$ cat config.mk
export PLATFORM = asap7
export DESIGN_NAME = memory_port_arbiter
export DESIGN_NICKNAME = d
export VERILOG_FILES = /design/src/rtl/mem_arb_pkg.sv /design/src/rtl/memory_port_arbiter_lane_align.sv /design/src/rtl/memory_port_arbiter.sv
export SDC_FILE = /design/constraint.sdc
export NUM_CORES = 1
export LEC_CHECK = 0
export ABC_AREA = 1
export BUFFER_PORTS_ARGS = -buffer_cell BUFx2_ASAP7_75t_R
export CELL_PAD_IN_SITES_DETAIL_PLACEMENT = 0
export CELL_PAD_IN_SITES_GLOBAL_PLACEMENT = 1
export CORE_UTILIZATION = 32
export CORNER = BC
export DETAILED_ROUTE_END_ITERATION = 6
export MAX_ROUTING_LAYER = M5
export PLACE_DENSITY = 0.64
export SYNTH_ARGS = -nofsm -noshare
export SYNTH_HDL_FRONTEND = slang
export SYNTH_SLANG_ARGS = --single-unit
$ cat constraint.sdc
# times in ps, capacitances in fF
create_clock -name clk -period 320 [get_ports clk]
set_input_delay 0 -clock clk [delete_from_list [all_inputs] [get_ports clk]]
set_output_delay 0 -clock clk [all_outputs]
set_load 5 [all_outputs]
$ cat src/rtl/mem_arb_pkg.sv
// Shared types for the memory port arbiter: FSM states, transaction owner, access size codes.
// Latency: none (types only).
// Backpressure: none (types only).
package mem_arb_pkg;

    typedef enum logic [1:0] {
        IDLE,
        ISSUE,
        WAIT_RESP
    } arb_state_t;

    typedef enum logic {
        OWN_FETCH,
        OWN_DATA
    } owner_t;

    localparam logic [1:0] SZ_BYTE = 2'b00;
    localparam logic [1:0] SZ_HALF = 2'b01;
    localparam logic [1:0] SZ_WORD = 2'b10;

endpackage

$ cat src/rtl/memory_port_arbiter_lane_align.sv
// Byte-lane helper: byte enables, lane-shifted store data, read right-alignment, misalignment flag.
// Latency: purely combinational.
// Backpressure: none.
module lane_align
    import mem_arb_pkg::*;
(
    input  logic [1:0]  size,
    input  logic [1:0]  addr_lo,
    input  logic        is_fetch,
    input  logic [31:0] wdata,
    output logic [3:0]  be,
    output logic [31:0] wdata_al,
    output logic        misalign,
    input  logic [1:0]  rd_addr_lo,
    input  logic [31:0] rdata,
    output logic [31:0] rdata_al
);

    // Size 2'b11 falls into the default arm and behaves exactly like a word.
    always_comb begin
        be       = 4'b1111;
        misalign = 1'b0;
        if (is_fetch) begin
            misalign = (addr_lo != 2'b00);
        end else begin
            case (size)
                SZ_BYTE: be = 4'b0001 << addr_lo;
                SZ_HALF: begin
                    be       = 4'b0011 << addr_lo;
                    misalign = addr_lo[0];
                end
                default: misalign = (addr_lo != 2'b00);
            endcase
        end
    end

    assign wdata_al = wdata << {addr_lo, 3'b000};
    assign rdata_al = rdata >> {rd_addr_lo, 3'b000};

endmodule

$ cat src/rtl/memory_port_arbiter.sv
// Shares one memory port between fetch and load/store, one transaction in flight at a time.
// Latency: gnt same cycle as request, mem_valid next cycle, rvalid/done one cycle after mem_rvalid.
// Backpressure: requests wait in IDLE until granted; ISSUE holds mem_valid stable until mem_ready.
module memory_port_arbiter
    import mem_arb_pkg::*;
#(
    parameter int ADDR_W          = 32,
    parameter int DATA_W          = 32,
    parameter int MAX_DATA_STREAK = 4,
    parameter int TIMEOUT_CYCLES  = 64
) (
    input  logic              clk,
    input  logic              reset_n,
    input  logic              if_req,
    input  logic [ADDR_W-1:0] if_addr,
    output logic              if_gnt,
    output logic              if_rvalid,
    output logic [DATA_W-1:0] if_rdata,
    output logic              if_err,
    input  logic              d_req,
    input  logic              d_we,
    input  logic [1:0]        d_size,
    input  logic [ADDR_W-1:0] d_addr,
    input  logic [DATA_W-1:0] d_wdata,
    output logic              d_gnt,
    output logic              d_done,
    output logic [DATA_W-1:0] d_rdata,
    output logic              d_err,
    output logic              mem_valid,
    input  logic              mem_ready,
    output logic              mem_we,
    output logic [ADDR_W-1:0] mem_addr,
    output logic [3:0]        mem_be,
    output logic [DATA_W-1:0] mem_wdata,
    input  logic              mem_rvalid,
    input  logic [DATA_W-1:0] mem_rdata
);

    localparam int SW = $clog2(MAX_DATA_STREAK + 1);
    localparam int TW = $clog2(TIMEOUT_CYCLES + 1);

    arb_state_t        state;
    owner_t            owner;
    logic [SW-1:0]     streak, streak_nxt;
    logic [TW-1:0]     timer;
    logic              we_q;
    logic [1:0]        lo_q;
    logic [ADDR_W-1:0] addr_q;
    logic [3:0]        be_q;
    logic [DATA_W-1:0] wdata_q, if_rdata_q, d_rdata_q;
    logic              if_rvalid_q, d_done_q, if_err_q, d_err_q;

    logic              fetch_win, data_win, misalign;
    logic [3:0]        la_be;
    logic [DATA_W-1:0] la_wdata, la_rdata;

    // Grants are combinational so a held request is never granted twice.
    assign fetch_win = reset_n && (state == IDLE) && if_req &&
                       (!d_req || (streak == SW'(MAX_DATA_STREAK)));
    assign data_win  = reset_n && (state == IDLE) && d_req && !fetch_win;

    always_comb begin
        streak_nxt = streak;
        if (fetch_win) begin
            streak_nxt = '0;
        end else if (data_win) begin
            if (!if_req)
                streak_nxt = '0;
            else if (streak != SW'(MAX_DATA_STREAK))
                streak_nxt = streak + 1'b1;
        end
    end

    lane_align u_lane_align (
        .size       (data_win ? d_size : SZ_WORD),
        .addr_lo    (data_win ? d_addr[1:0] : if_addr[1:0]),
        .is_fetch   (!data_win),
        .wdata      (d_wdata),
        .be         (la_be),
        .wdata_al   (la_wdata),
        .misalign   (misalign),
        .rd_addr_lo (lo_q),
        .rdata      (mem_rdata),
        .rdata_al   (la_rdata)
    );

    always_ff @(posedge clk or negedge reset_n) begin
        if (!reset_n) begin
            state       <= IDLE;
            owner       <= OWN_FETCH;
            streak      <= '0;
            timer       <= '0;
            we_q        <= 1'b0;
            lo_q        <= 2'b00;
            addr_q      <= '0;
            be_q        <= 4'b0000;
            wdata_q     <= '0;
            if_rdata_q  <= '0;
            d_rdata_q   <= '0;
            if_rvalid_q <= 1'b0;
            d_done_q    <= 1'b0;
            if_err_q    <= 1'b0;
            d_err_q     <= 1'b0;
        end else begin
            if_rvalid_q <= 1'b0;
            d_done_q    <= 1'b0;
            if_err_q    <= 1'b0;
            d_err_q     <= 1'b0;
            case (state)
                IDLE: begin
                    if (fetch_win || data_win) begin
                        streak <= streak_nxt;
                        // Misaligned grants are answered by the same-cycle err pulse only.
                        if (!misalign) begin
                            state   <= ISSUE;
                            owner   <= fetch_win ? OWN_FETCH : OWN_DATA;
                            we_q    <= data_win && d_we;
                            addr_q  <= data_win ? {d_addr[ADDR_W-1:2], 2'b00}
                                                : {if_addr[ADDR_W-1:2], 2'b00};
                            lo_q    <= data_win ? d_addr[1:0] : 2'b00;
                            be_q    <= la_be;
                            wdata_q <= la_wdata;
                        end
                    end
                end
                ISSUE: begin
                    if (mem_ready) begin
                        if (we_q) begin
                            d_done_q <= 1'b1;
                            state    <= IDLE;
                        end else begin
                            timer <= '0;
                            state <= WAIT_RESP;
                        end
                    end
                end
                WAIT_RESP: begin
                    if (mem_rvalid) begin
                        if (owner == OWN_FETCH) begin
                            if_rvalid_q <= 1'b1;
                            if_rdata_q  <= mem_rdata;
                        end else begin
                            d_done_q  <= 1'b1;
                            d_rdata_q <= la_rdata;
                        end
                        state <= IDLE;
                    end else if (timer == TW'(TIMEOUT_CYCLES - 1)) begin
                        if (owner == OWN_FETCH) if_err_q <= 1'b1;
                        else                    d_err_q  <= 1'b1;
                        state <= IDLE;
                    end else begin
                        timer <= timer + 1'b1;
                    end
                end
                default: state <= IDLE;
            endcase
        end
    end

    assign if_gnt    = fetch_win;
    assign d_gnt     = data_win;
    assign if_err    = if_err_q | (fetch_win & misalign);
    assign d_err     = d_err_q  | (data_win & misalign);
    assign if_rvalid = if_rvalid_q;
    assign if_rdata  = if_rdata_q;
    assign d_done    = d_done_q;
    assign d_rdata   = d_rdata_q;
    assign mem_valid = (state == ISSUE);
    assign mem_we    = we_q;
    assign mem_addr  = addr_q;
    assign mem_be    = be_q;
    assign mem_wdata = wdata_q;

endmodule

Yosys cells after proc, flatten, opt, wreduce, memory -nomap -nowiden

Index checks and enable logic that the tools add are counted.

Register bits after elaboration: 152
Latch bits: 0
RAM bits: 0
Memory bits (read-only): 0
Bits of input ports: 137
Output and inout port bits: 140
Memories kept: 0

Add/subtract/negate cells: 2
$mul: 0
Divide/modulo/power cells: 0
$lt $le $gt $ge: 0
Equality and inequality tests: 14
Shift operators: 4
Multiplexer cells: 39
Bitwise gates (word level): 6
Reduce and logical (&&, ||, !) cells: 21

Operators with widths:

| cell                  | count |
|---|---|
| $mux W32              | 1 |
| $shl A32 B5 Y32       | 1 |
| $shr A32 B5 Y32       | 1 |
| $mux W7               | 4 |
| $mux W2               | 9 |
| $mux W1               | 15 |
| $pmux W7 S2           | 1 |
| $mux W3               | 4 |
| $reduce_and A3 Y1     | 3 |
| $ne A2 B2 Y1 const B  | 4 |
| $pmux W4 S2           | 1 |
| $reduce_and A4 Y1     | 2 |
| $add A7 B1 Y7 const B | 1 |
| $eq A7 B6 Y1 const B  | 1 |
| $logic_and A1 B1 Y1   | 6 |
| $ne A3 B3 Y1 const B  | 2 |
| $pmux W2 S3           | 1 |
| $reduce_bool A2 Y1    | 3 |
| $reduce_and A5 Y1     | 1 |
| $eq A2 B1 Y1 const B  | 2 |
| $logic_not A2 Y1      | 2 |
| $mux W4               | 1 |
| $ne A2 B1 Y1 const B  | 2 |
| $pmux W1 S2           | 2 |
| other kinds (11)      | 16 |

Longest topological paths before layout

Gate-level depths: netlist of the first run.

Depth after elaboration: 13
Gate-level depth with buffers: 14
Mapped depth without buffers: 11

Modules after synthesis

From an unflattened synthesis of the first run, not the netlist that was laid out.

Cells, all modules: 1065
Area, all modules: 135.871 um^2

Modules (own cells, without submodules):

| module              | instances | cells an instance | area an instance (um^2) | sequential area each (um^2) |
|---|---|---|---|---|
| memory_port_arbiter | 1         | 778               | 109.175                 | 56.862 |
| lane_align          | 1         | 287               | 26.696                  | 0.000 |

Least setup slack after synthesis of the first run

No wires, ideal clock.

Kind: reg-to-reg
Start: register state[0]
End: register be_q[2], in the netlist mem_be[2]
Setup time: 15.0 ps
Arrival: 259.7 ps
Data required time: 305.0 ps
Setup slack: 45.3 ps
Stages on the path, launching flop included: 13
Path buffers: 2
Path through: DFFASRHQNx1 -> NAND2x2 -> NOR3x2 -> NAND2x2 -> AOI21x1 -> BUFx3 -> NOR2x2 -> NAND2x1 -> INVx2 -> OAI21x1 -> BUFx3 -> NAND2x1 -> NAND2x1

Longest elaborated chain between the ends: 12
Elaborated cells on any way between the ends: 21

RTL lines:

| item                                       | RTL line                                                                         | source |
|---|---|---|
| from (decl)                                | memory_port_arbiter.sv:42                                                        | `arb_state_t state;` |
| from (signal assigned)                     | memory_port_arbiter.sv:89                                                        | `state <= IDLE;` |
| from (signal assigned)                     | memory_port_arbiter.sv:115                                                       | `state <= ISSUE;` |
| from (signal assigned)                     | memory_port_arbiter.sv:130                                                       | `state <= IDLE;` |
| $logic_not A2 Y1 *                         | memory_port_arbiter.sv:58, memory_port_arbiter.sv:60, memory_port_arbiter.sv:109 |  |
| $logic_and A1 B1 Y1                        | memory_port_arbiter.sv:58, memory_port_arbiter.sv:60                             |  |
| $logic_and A1 B1 Y1 (2 in series)          | memory_port_arbiter.sv:58                                                        | `assign fetch_win = reset_n && (state == IDLE) && if_req &&` |
| $logic_not A1 Y1                           | memory_port_arbiter.sv:60                                                        | `assign data_win = reset_n && (state == IDLE) && d_req && !fetch_win;` |
| $logic_and A1 B1 Y1                        | memory_port_arbiter.sv:60                                                        |  |
| $mux W2 (on tied branches)                 | memory_port_arbiter.sv:75, memory_port_arbiter.sv:76                             |  |
| $eq A2 B1 Y1, or another cell as far along | memory_port_arbiter_lane_align.sv:26                                             | `case (size)` |
| $pmux W1 S2                                | memory_port_arbiter_lane_align.sv:26                                             |  |
| $mux W1                                    | memory_port_arbiter_lane_align.sv:23                                             | `if (is_fetch) begin` |
| $not A1 Y1 (no line)                       | n/a                                                                              |  |
| $reduce_and A3 Y1 (no line)                | n/a                                                                              |  |
| to (signal assigned)                       | memory_port_arbiter.sv:121                                                       | `be_q <= la_be;` |
| to (decl)                                  | memory_port_arbiter.sv:49                                                        | `logic [3:0] be_q;` |

Every way passes the cells marked *; elsewhere a longest branch is shown, timed or not.
A chain may end at the register's enable or synchronous reset.

Final worst setup path of the first run

Start: register state[0]
End: register addr_q[11], in the netlist mem_addr[11]

Longest elaborated chain between the ends: 12
Elaborated cells on any way between the ends: 18

RTL lines:

| item                                       | RTL line                                                                         | source |
|---|---|---|
| $logic_not A2 Y1 *                         | memory_port_arbiter.sv:58, memory_port_arbiter.sv:60, memory_port_arbiter.sv:109 |  |
| $logic_and A1 B1 Y1                        | memory_port_arbiter.sv:58, memory_port_arbiter.sv:60                             |  |
| $logic_and A1 B1 Y1 (2 in series)          | memory_port_arbiter.sv:58                                                        |  |
| $logic_not A1 Y1                           | memory_port_arbiter.sv:60                                                        |  |
| $logic_and A1 B1 Y1                        | memory_port_arbiter.sv:60                                                        |  |
| $mux W2 (on tied branches)                 | memory_port_arbiter.sv:75, memory_port_arbiter.sv:76                             |  |
| $eq A2 B1 Y1, or another cell as far along | memory_port_arbiter_lane_align.sv:26                                             |  |
| $pmux W1 S2                                | memory_port_arbiter_lane_align.sv:26                                             |  |
| $mux W1                                    | memory_port_arbiter_lane_align.sv:23                                             |  |
| $not A1 Y1 (no line)                       | n/a                                                                              |  |
| $reduce_and A3 Y1 (no line)                | n/a                                                                              |  |
| to (signal assigned)                       | memory_port_arbiter.sv:118                                                       | `addr_q <= data_win ? {d_addr[ADDR_W-1:2], 2'b00}` |
| to (decl)                                  | memory_port_arbiter.sv:48                                                        | `logic [ADDR_W-1:0] addr_q;` |

Marked as above.

==> results.cfg, run 1 <==
[floorplan]
io_pins = 277
start_util_pct = 32.2
num_rows = 75
dieHeight_um = 22.3
dieArea_um2 = 499
die_x_um = 22.3
coreArea_um2 = 411

[route]
routed_wl_um = 3870
wl_per_cell_um = 1.85
route.m3.wl_um = 1960
initialDrtViolationCount = 267
wl_m2_um = 1470
first_pass_iters = 4
route.detailed.drc = 0
vias_per_cell = 5.85
ant_nets = 0
dr_wl_m4_um = 279
num_vias = 12200

[clock_tree]
cts.clk_slew.worst_paths_ps = 12
cts_sinks = 150
cts_tree = built
cts_made_buffers = 17
clockBufferDepth = 2
root_buffer = BUFx4
h-tree-depth = 4
clk-insertion-delay-late_ps = 64

[pwr]
clock_power_share_pct = 14.6
cell_internal_pwr_mw = 2.73
comb_power_share_pct = 58.2
p_per_area_nw_per_um2 = 23700
p_seq_share_pct = 27.2
p_leak_nw = 106
switching_share_pct = 42.7
peakVddDrop_mv = 8.22
power_switching_mw = 2.03
power_mw = 4.76

[timing]
period_needed_ps = 303
slew_headroom_pct = 46.6
fmax_mhz = 3300
drv_slew = 0
skew_ps = 4.03
tightestPinTransition_ps = 171
setup_viol = 0
finalCritPeriodShare_pct = 94.6
final-hold-violation-count = 0
fin_setup_tns_ps = 0
rsz0062_at_grt = false

[synthesis]
yosysSeqAreaShare_pct = 43.0
postSynthAreaPerCell_um2 = 0.127
synth_area_um2 = 132
yosysWarningCount = 1
synthDistinctLibCells = 31
syn_inst = 1044
ys_seq_elements = 150

[grt]
grt_usage_pct = 12.0
grt_start_max_net_pins = 62
grt_pass1_wl_um = 5810
grt_pass1_vias = 11100
grt-ovfl-total = 0

[cells_and_area]
antenna_cells = 0
nets = 2065
final.fill_count = 2343
layout-drive-gt1-share_pct = 47.0
final-seq-area_um2 = 56.9
area_growth_pct = 52.2
multi_input_area_um2 = 62.1

[setup_path]
crit_path_max_incr_delay_ps = 51
cp-start-kind = register
worstPathRequired_ps = 368
worstPathArrival_ps = 351
endpoint_kind = register
critPathMaxFanout = 50
worstSetupPathType = reg2reg
critical_path.slowest_cell = DFFASRHQNx1
cp_cell_sequence = NAND2x2, NOR3x2, NAND2x2, AOI21x1, NOR2x2, OAI21x1, AOI21x1, BUFx24, NAND2x1, BUFx2, NAND2x1, BUFx2

[outcome]
outcome = finished, final reports clean

[job]
max-cap-violations = 0

[place]
gp_congestion = 0.569
numPortBuffers = 274
dp_hpwl_um = 2710

[worst_hold_path]
hold_class = in2reg
-- kinds of logic (layout without fill, tap and decap cells) --
kind of cell    after synthesis  after routing  synth area share [%]
simple gates                383            383                  27.3
flops                       150            150                  43.0
compound gates              247            247                  19.2
other cells                   2            152                0.0661
xor+xnor                      3              3                 0.364
buf+inv                     259           1004                  10.1
-- worst max-delay path: cells and delay by family (launching register included) --
| kind | cells | cell delay (ps) |
|---|---|---|
| simple gates | 6 | 102 |
| buf+inv | 3 | 56 |
| compound gates | 3 | 50 |
| flops | 1 | 51 |
-- through the flow --
| step | util, % | cell area, um^2 | instances | setup slack (ps) | hold slack [ps] |
|---|---|---|---|---|---|
| after floorplan | - | 139 | 1194 | 45.3 | -16.9 |
| after global placement | 39.3 | 161 | 1585 | 27.6 | 17.2 |
| after detailed placement | 39.3 | 161 | 1585 | 22.8 | 17.2 |
| after CTS | 46.3 | 191 | 1943 | 4.45 | -36.0 |
| after global routing | 49.0 | 201 | 2089 | 5.57 | 0.179 |
| final | 49.0 | 201 | 2089 | 17.4 | 1.55 |
-- flip-flops by register name, indices dropped and copies added (netlist names) --
name and flops:
state 2, mem_we 1, mem_addr 30, mem_wdata 32, mem_be 4, if_err_q 1
if_rvalid 1, d_err_q 1, timer 7, d_rdata 32, if_rdata 32, lo_q 2
d_done 1, streak 3, owner 1
-- power by group through the flow --
stage	clock network [mW]	logic [mW]	registers (mW)
after floorplan	0	1.79	1.30
after global placement	0	2.35	1.32
after detailed placement	0	2.35	1.31
after CTS	0.709	2.68	1.30
after global routing	0.730	2.90	1.31
final	0.696	2.77	1.29
-- synth_stat cells --
library cell	instances	share of area, %
OR4x1	1	0.077
TIEHIx1	1	0.033
NAND3x1	2	0.24
AND2x2	43	2.8
NAND2x1	220	15
NOR2x2	1	0.11
NOR3x2	1	0.22
AND3x1	28	1.9
OAI22x1	8	0.88
NOR3x1	25	3.0
AO22x1	3	0.30
BUFx4f	1	0.088
TIELOx1	1	0.033
NOR2x1	51	3.4
BUFx5	1	0.088
OA21x2	43	3.3
BUFx2	47	2.6
BUFx6f	1	0.11
XOR2x2	3	0.36
AOI211x1	1	0.13
AND4x1	6	0.46
BUFx3	10	0.66
INVx1	197	6.5
AOI21x1	21	1.9
INVx2	2	0.088
OAI21x1	49	4.3
OA22x2	8	0.88
OR5x1	2	0.18
DFFASRHQNx1	150	43
AO21x1	114	7.5
NAND2x2	3	0.33
-- worst paths after layout --
path / from / to / slack (ps) / depth (start not counted)
max: state[0] / mem_addr[11] / 17 / 12
min: d_size[0] / state[0] / 2 / 6
min in group asynchronous: reset_n / mem_wdata[29] / 11 / 6
max reg2reg: state[0] / mem_addr[11] / 17 / 12
max in group asynchronous: reset_n / if_rdata[19] / 201 / 7
min reg2reg: timer[6] / timer[6] / 37 / 1
-- repair_timing --
action / 4_1_cts / 5_1_grt
gates resized for setup: 0 / 2
endpoints found under the hold margin: 192 / 74
setup buffers: 1 / 6
hold buffers: 327 / 140
endpoints found under the setup margin: 2 / 36
pin swaps: 0 / 2
-- layout make-up --
type	count	share of cell area, %
Timing Repair Buffer	775	28.6
Clock inverter	9	0.398
Sequential cell	150	28.2
Tie cell	152	3.30
Tap cell	150	2.17
Inverter	199	4.34
Clock buffer	21	2.14
Multi-Input combinational cell	633	30.8
-- placed cells by master (no fill, tap or decap), types with 16 or more instances in the layout --
cell           n
AOI21x1       21
DFFASRHQNx1  150
AND3x1        27
BUFx2        740
BUFx3         31
INVx1        197
NAND2x1      219
NOR2x1        50
OAI21x1       49
TIEHIx1      150
NOR3x1        25
AND2x2        43
OA21x2        43
AO21x1       114
BUFx10        16
-- metal layers --
layer,vias to the layer above,share of wire (%),GRT usage [%]
M1,4838,-,-
M2,6586,38,20.3
M3,636,51,19.0
M4,165,7.2,2.49
M5,0,4.1,3.00
M6,0,0,-
M7,-,0,-
No activity file was read; power rests on OpenSTA's default activity.
==> run 2: changes to the inputs <==
==> constraint.sdc (replaced) <==
# times in ps, capacitances in fF
create_clock -name clk -period 320 [get_ports clk]
set_input_delay 0 -clock clk [delete_from_list [all_inputs] [get_ports clk]]
set_output_delay 0 -clock clk [all_outputs]
set_load 1 [all_outputs]
==> results.cfg, run 2 (synthesis results as in run 1) <==
[outcome]
outcome = finished, final reports clean

[cells_and_area]
final_common_cell = BUFx2
area_growth_pct = 52.3
mostFrequentLayoutCells = 736 x BUFx2, 219 x NAND2x1, 197 x INVx1, 150 x DFFASRHQNx1, 150 x TIEHIx1
final_cell_area_um2 = 202
nets = 2065
layout-drive-gt1-share_pct = 47.0
antenna_cells = 0

[pwr]
p_leak_nw = 107
p_per_area_nw_per_um2 = 21000
peakVddDrop_mv = 6.37
power_mw = 4.23

[setup_path]
endpoint_kind = register
crit_path_max_incr_delay_ps = 56
cp_cell_sequence = NAND2x2, NOR3x2, NAND2x2, AOI21x1, NOR2x2, OAI21x1, AOI21x1, BUFx24, NAND2x1, BUFx2, NAND2x1, BUFx2
cp-start-kind = register
critPathMaxFanout = 50
worstPathArrival_ps = 357
critical_path.slowest_cell = DFFASRHQNx1
worst-path-buf-inv = 3
worstSetupPathType = reg2reg
worstPathRequired_ps = 368
critPathTopFamily = simple AND/OR/NAND/NOR gates

[timing]
setup_viol = 0
drv_slew = 0
fmax_mhz = 3230
skew_ps = 3.82
final-hold-violation-count = 0
slew_headroom_pct = 29.3
tightestPinTransition_ps = 226
finalCritPeriodShare_pct = 96.6
timing.final.ws_setup_ps = 10.9
period_needed_ps = 309
fin_setup_tns_ps = 0
rsz0062_at_grt = true

[job]
max-cap-violations = 0

[route]
initialDrtViolationCount = 232
num_vias = 12200
routed_wl_um = 3880
first_pass_iters = 4
ant_nets = 0
wl_per_cell_um = 1.86
vias_per_cell = 5.86
route.detailed.drc = 0

[floorplan]
dieHeight_um = 22.3
die_x_um = 22.3
start_util_pct = 32.2
num_rows = 75
io_pins = 277
dieArea_um2 = 499
coreArea_um2 = 411

[grt]
grt_start_max_net_pins = 62
grt-ovfl-total = 0
grt_pass1_wl_um = 5820
grt_usage_pct = 12.0
grt_pass1_vias = 11200

[place]
dp_hpwl_um = 2710
dpl_cell_area_um2 = 161
gp_congestion = 0.569
numPortBuffers = 274
dp_slack_ps = 22.8

[clock_tree]
clk-insertion-delay-late_ps = 64
cts.clk_slew.worst_paths_ps = 14
cts_made_buffers = 17
root_buffer = BUFx4
cts_sinks = 150
h-tree-depth = 4
cts_tree = built
clockBufferDepth = 2

[worst_hold_path]
hold_class = in2reg
==> run 2: power breakdown <==
part | internal [mW] | switching, mW | leakage (nW)
Clock | 0.396 | 0.298 | 4.72
Combinational | 1.13 | 1.10 | 85.1
Sequential | 1.14 | 0.156 | 16.9
==> run 2: path summary, 6_finish.rpt <==
check | startpoint | endpoint | slack [ps] | depth (start not counted)
max in group asynchronous | reset_n | d_rdata[19] | 190 | 7
worst min-delay path | d_wdata[31] | mem_wdata[31] | 1 | 9
worst max register to register | state[1] | mem_wdata[16] | 11 | 12
worst min register to register | timer[6] | timer[6] | 37 | 1
min in group asynchronous | reset_n | mem_wdata[29] | 10 | 6
worst max-delay path | state[1] | mem_wdata[16] | 11 | 12
==> run 2: timing repair <==
item | CTS | global route
setup buffers | 0 | 10
resized for setup | 0 | 5
hold endpoints to repair | 192 | 82
hold buffers | 324 | 139
endpoints found under the setup margin | 0 | 53
==> run 2: layer usage <==
layer | vias to the layer above | wire length (um) | global-route usage [%]
M7 | - | 0 | -
M6 | 0 | 0 | -
M5 | 0 | 148 | 2.87
M4 | 170 | 265 | 2.46
M3 | 605 | 2000 | 19.2
M2 | 6619 | 1470 | 20.2
M1 | 4838 | - | -
==> run 2: final cells by class <==
| type | instances | area [um^2] |
|---|---|---|
| Clock inverter | 9 | 0.802 |
| Inverter | 199 | 8.73 |
| Sequential cell | 150 | 56.9 |
| Timing Repair Buffer | 775 | 57.7 |
| Fill cell | 2306 | 210 |
| Tap cell | 150 | 4.37 |
| Tie cell | 152 | 6.65 |
| Multi-Input combinational cell | 633 | 62.1 |
| Clock buffer | 21 | 4.30 |
==> run 2: worst min-delay path, stage by stage <==
cell     delay [ps]
BUFx2            10
INVx1             6
NOR3x1           11
OAI21x1           9
BUFx2            13
NAND2x1           5
BUFx2            13
NAND2x1           6
NAND2x1           5
==> run 2: through the flow <==
stage	std cells	hold slack, ps	util, %
6_report	2089	0.997	49.0
5_1_grt	2089	0.152	49.0
4_1_cts	1939	-35.2	46.3
3_5_place_dp	1585	17.2	39.3
3_3_place_gp	1585	17.2	39.3
2_1_floorplan	1194	-16.9	-
==> run 3: changes to the inputs <==
--- a/config.mk
+++ b/config.mk
@@ -6,11 +6,13 @@
 export NUM_CORES = 1
 export LEC_CHECK = 0
 export ABC_AREA = 1
+export ABC_CLOCK_PERIOD_IN_PS = 380
 export BUFFER_PORTS_ARGS = -buffer_cell BUFx2_ASAP7_75t_R
 export CELL_PAD_IN_SITES_DETAIL_PLACEMENT = 0
 export CELL_PAD_IN_SITES_GLOBAL_PLACEMENT = 1
 export CORE_UTILIZATION = 32
 export CORNER = BC
+export CTS_BUF_LIST = BUFx4_ASAP7_75t_R BUFx8_ASAP7_75t_R BUFx16f_ASAP7_75t_R
 export DETAILED_ROUTE_END_ITERATION = 6
 export MAX_ROUTING_LAYER = M5
 export PLACE_DENSITY = 0.64
==> constraint.sdc (replaced) <==
# times in ps, capacitances in fF
create_clock -name clk -period 380 [get_ports clk]
set_input_delay 0 -clock clk [delete_from_list [all_inputs] [get_ports clk]]
set_output_delay 0 -clock clk [all_outputs]
set_load 1 [all_outputs]
==> results.cfg, run 3 (synthesis results as in run 1) <==
[worst_hold_path]
min_delay_worst_endpoint = mem_wdata[25]
min_from = d_wdata[25]
hold_class = in2reg
hold_depth = 10

[grt]
grt_start_max_net_pins = 89
grt_pass1_wl_um = 5790
grt_usage_pct = 12.0
grt_pass1_vias = 11000
grt-ovfl-total = 0

[route]
ant_nets = 0
num_vias = 12800
initialDrtViolationCount = 197
vias_per_cell = 5.77
wl_per_cell_um = 1.82
route.detailed.drc = 0
routed_wl_um = 4030
wl_m2_um = 1500
first_pass_iters = 3
dr_wl_m4_um = 317
route.m3.wl_um = 2080

[place]
gp_congestion = 0.574
dp_hpwl_um = 2670
numPortBuffers = 274

[clock_tree]
postCtsSetupBuffers = 0
clk-insertion-delay-late_ps = 81
cts_tree = built
root_buffer = BUFx4
cts_made_buffers = 17
cts.clk_slew.worst_paths_ps = 11
clockBufferDepth = 2
h-tree-depth = 4
cts_sinks = 150

[cells_and_area]
final.fill_count = 2265
utilization_pct = 51.4
area_growth_pct = 59.6
layout-drive-gt1-share_pct = 50.0
nets = 2184
mostFrequentLayoutCells = 873 x BUFx2, 220 x NAND2x1, 197 x INVx1, 150 x DFFASRHQNx1, 150 x TIEHIx1
antenna_cells = 0
final_common_cell = BUFx2

[setup_path]
regToRegEndpoint = mem_wdata[21]
reg2reg_depth = 12
r2r-start = state[1]
worstPathRequired_ps = 443
cp_common_cell = NAND2x1
critical_path.slowest_cell = DFFASRHQNx1
critPathMaxFanout = 28
crit_path_max_incr_delay_ps = 61
cp_cell_sequence = AND4x1, OAI21x1, NOR2x1, NOR2x1, BUFx3, INVx2, NAND2x1, OAI21x1, BUFx2, NAND2x1, NAND2x1, BUFx2
critPathTopFamily = buffers and inverters
worst-path-buf-inv = 4
worstPathArrival_ps = 431
endpoint_kind = register
critPathLaunch = state[1]
cp-start-kind = register
worstSetupPathType = reg2reg
reg2reg_slack_ps = 12

[pwr]
p_leak_nw = 112
peakVddDrop_mv = 5.25
p_per_area_nw_per_um2 = 17900

[timing]
fmax_mhz = 2720
slew_headroom_pct = 47.4
final-hold-violation-count = 0
setup_viol = 0
whs_ps = 1.53
fin_setup_tns_ps = 0
skew_ps = 5.62
drv_slew = 0
rsz0062_at_grt = false
period_needed_ps = 368
finalCritPeriodShare_pct = 96.8
tightestPinTransition_ps = 168

[floorplan]
io_pins = 277
dieHeight_um = 22.3
start_util_pct = 32.2
coreArea_um2 = 411
dieArea_um2 = 499
die_x_um = 22.3
num_rows = 75

[job]
max-cap-violations = 0

[outcome]
outcome = finished, final reports clean
[run 3: cell type report]
type	instances	area, um^2	area share, %
clock inverters	13	1.37	0.649
well taps	150	4.37	2.07
multi-input cells	633	62.0	29.3
tie cells	152	6.65	3.15
clock buffers	19	5.44	2.57
repair buffers	894	65.8	31.2
inverters	199	8.73	4.13
flip-flops and latches	150	56.9	26.9
[run 3: worst max path at each step]
stage	depth (start not counted)	slack, ps	endpoint
after floorplan	12	105	mem_be[2]
after global placement	10	41	mem_wdata[31]
after detailed placement	10	35	mem_wdata[31]
after CTS	10	28	mem_wdata[31]
after global routing	12	2	mem_wdata[16]
final	12	12	mem_wdata[21]
[run 3: repair_timing]
action / in CTS / in global routing
resized for setup: 0 / 0
hold buffers: 326 / 274
hold endpoints to repair: 212 / 126
[run 3: report_power, final]
| part | total [mW] | switching [mW] | internal (mW) |
|---|---|---|---|
| Clock | 0.742 | 0.296 | 0.446 |
| Combinational | 1.95 | 0.944 | 1.00 |
| Sequential | 1.10 | 0.136 | 0.960 |
| Total | 3.79 | 1.38 | 2.41 |
[run 3: worst min-delay path, stage by stage]
cell and delay [ps]:
BUFx2 11, BUFx2 12, INVx1 7, NOR3x1 12, OAI21x1 9, BUFx2 13, NAND2x1 5, BUFx2 12
NAND2x1 6, NAND2x1 5
[run 3: stage by stage]
step / cell area [um^2] / total power, mW / std cells / setup WS, ps
2_1_floorplan: 139 / 2.20 / 1194 / 105
3_3_place_gp: 161 / 2.68 / 1578 / 40.8
3_5_place_dp: 161 / 2.68 / 1578 / 34.7
4_1_cts: 191 / 3.68 / 1936 / 27.8
5_1_grt: 211 / 3.93 / 2210 / 2.14
6_report: 211 / 3.79 / 2210 / 12.2
[run 3: per-layer routing]
metal  share of wire, %  vias up  GRT usage [%]
M7                    0        -              -
M6                    0        0              -
M5                  3.4        0           2.80
M4                  7.9      164           2.81
M3                   52      666           19.0
M2                   37     6846           20.2
M1                    -     5078              -
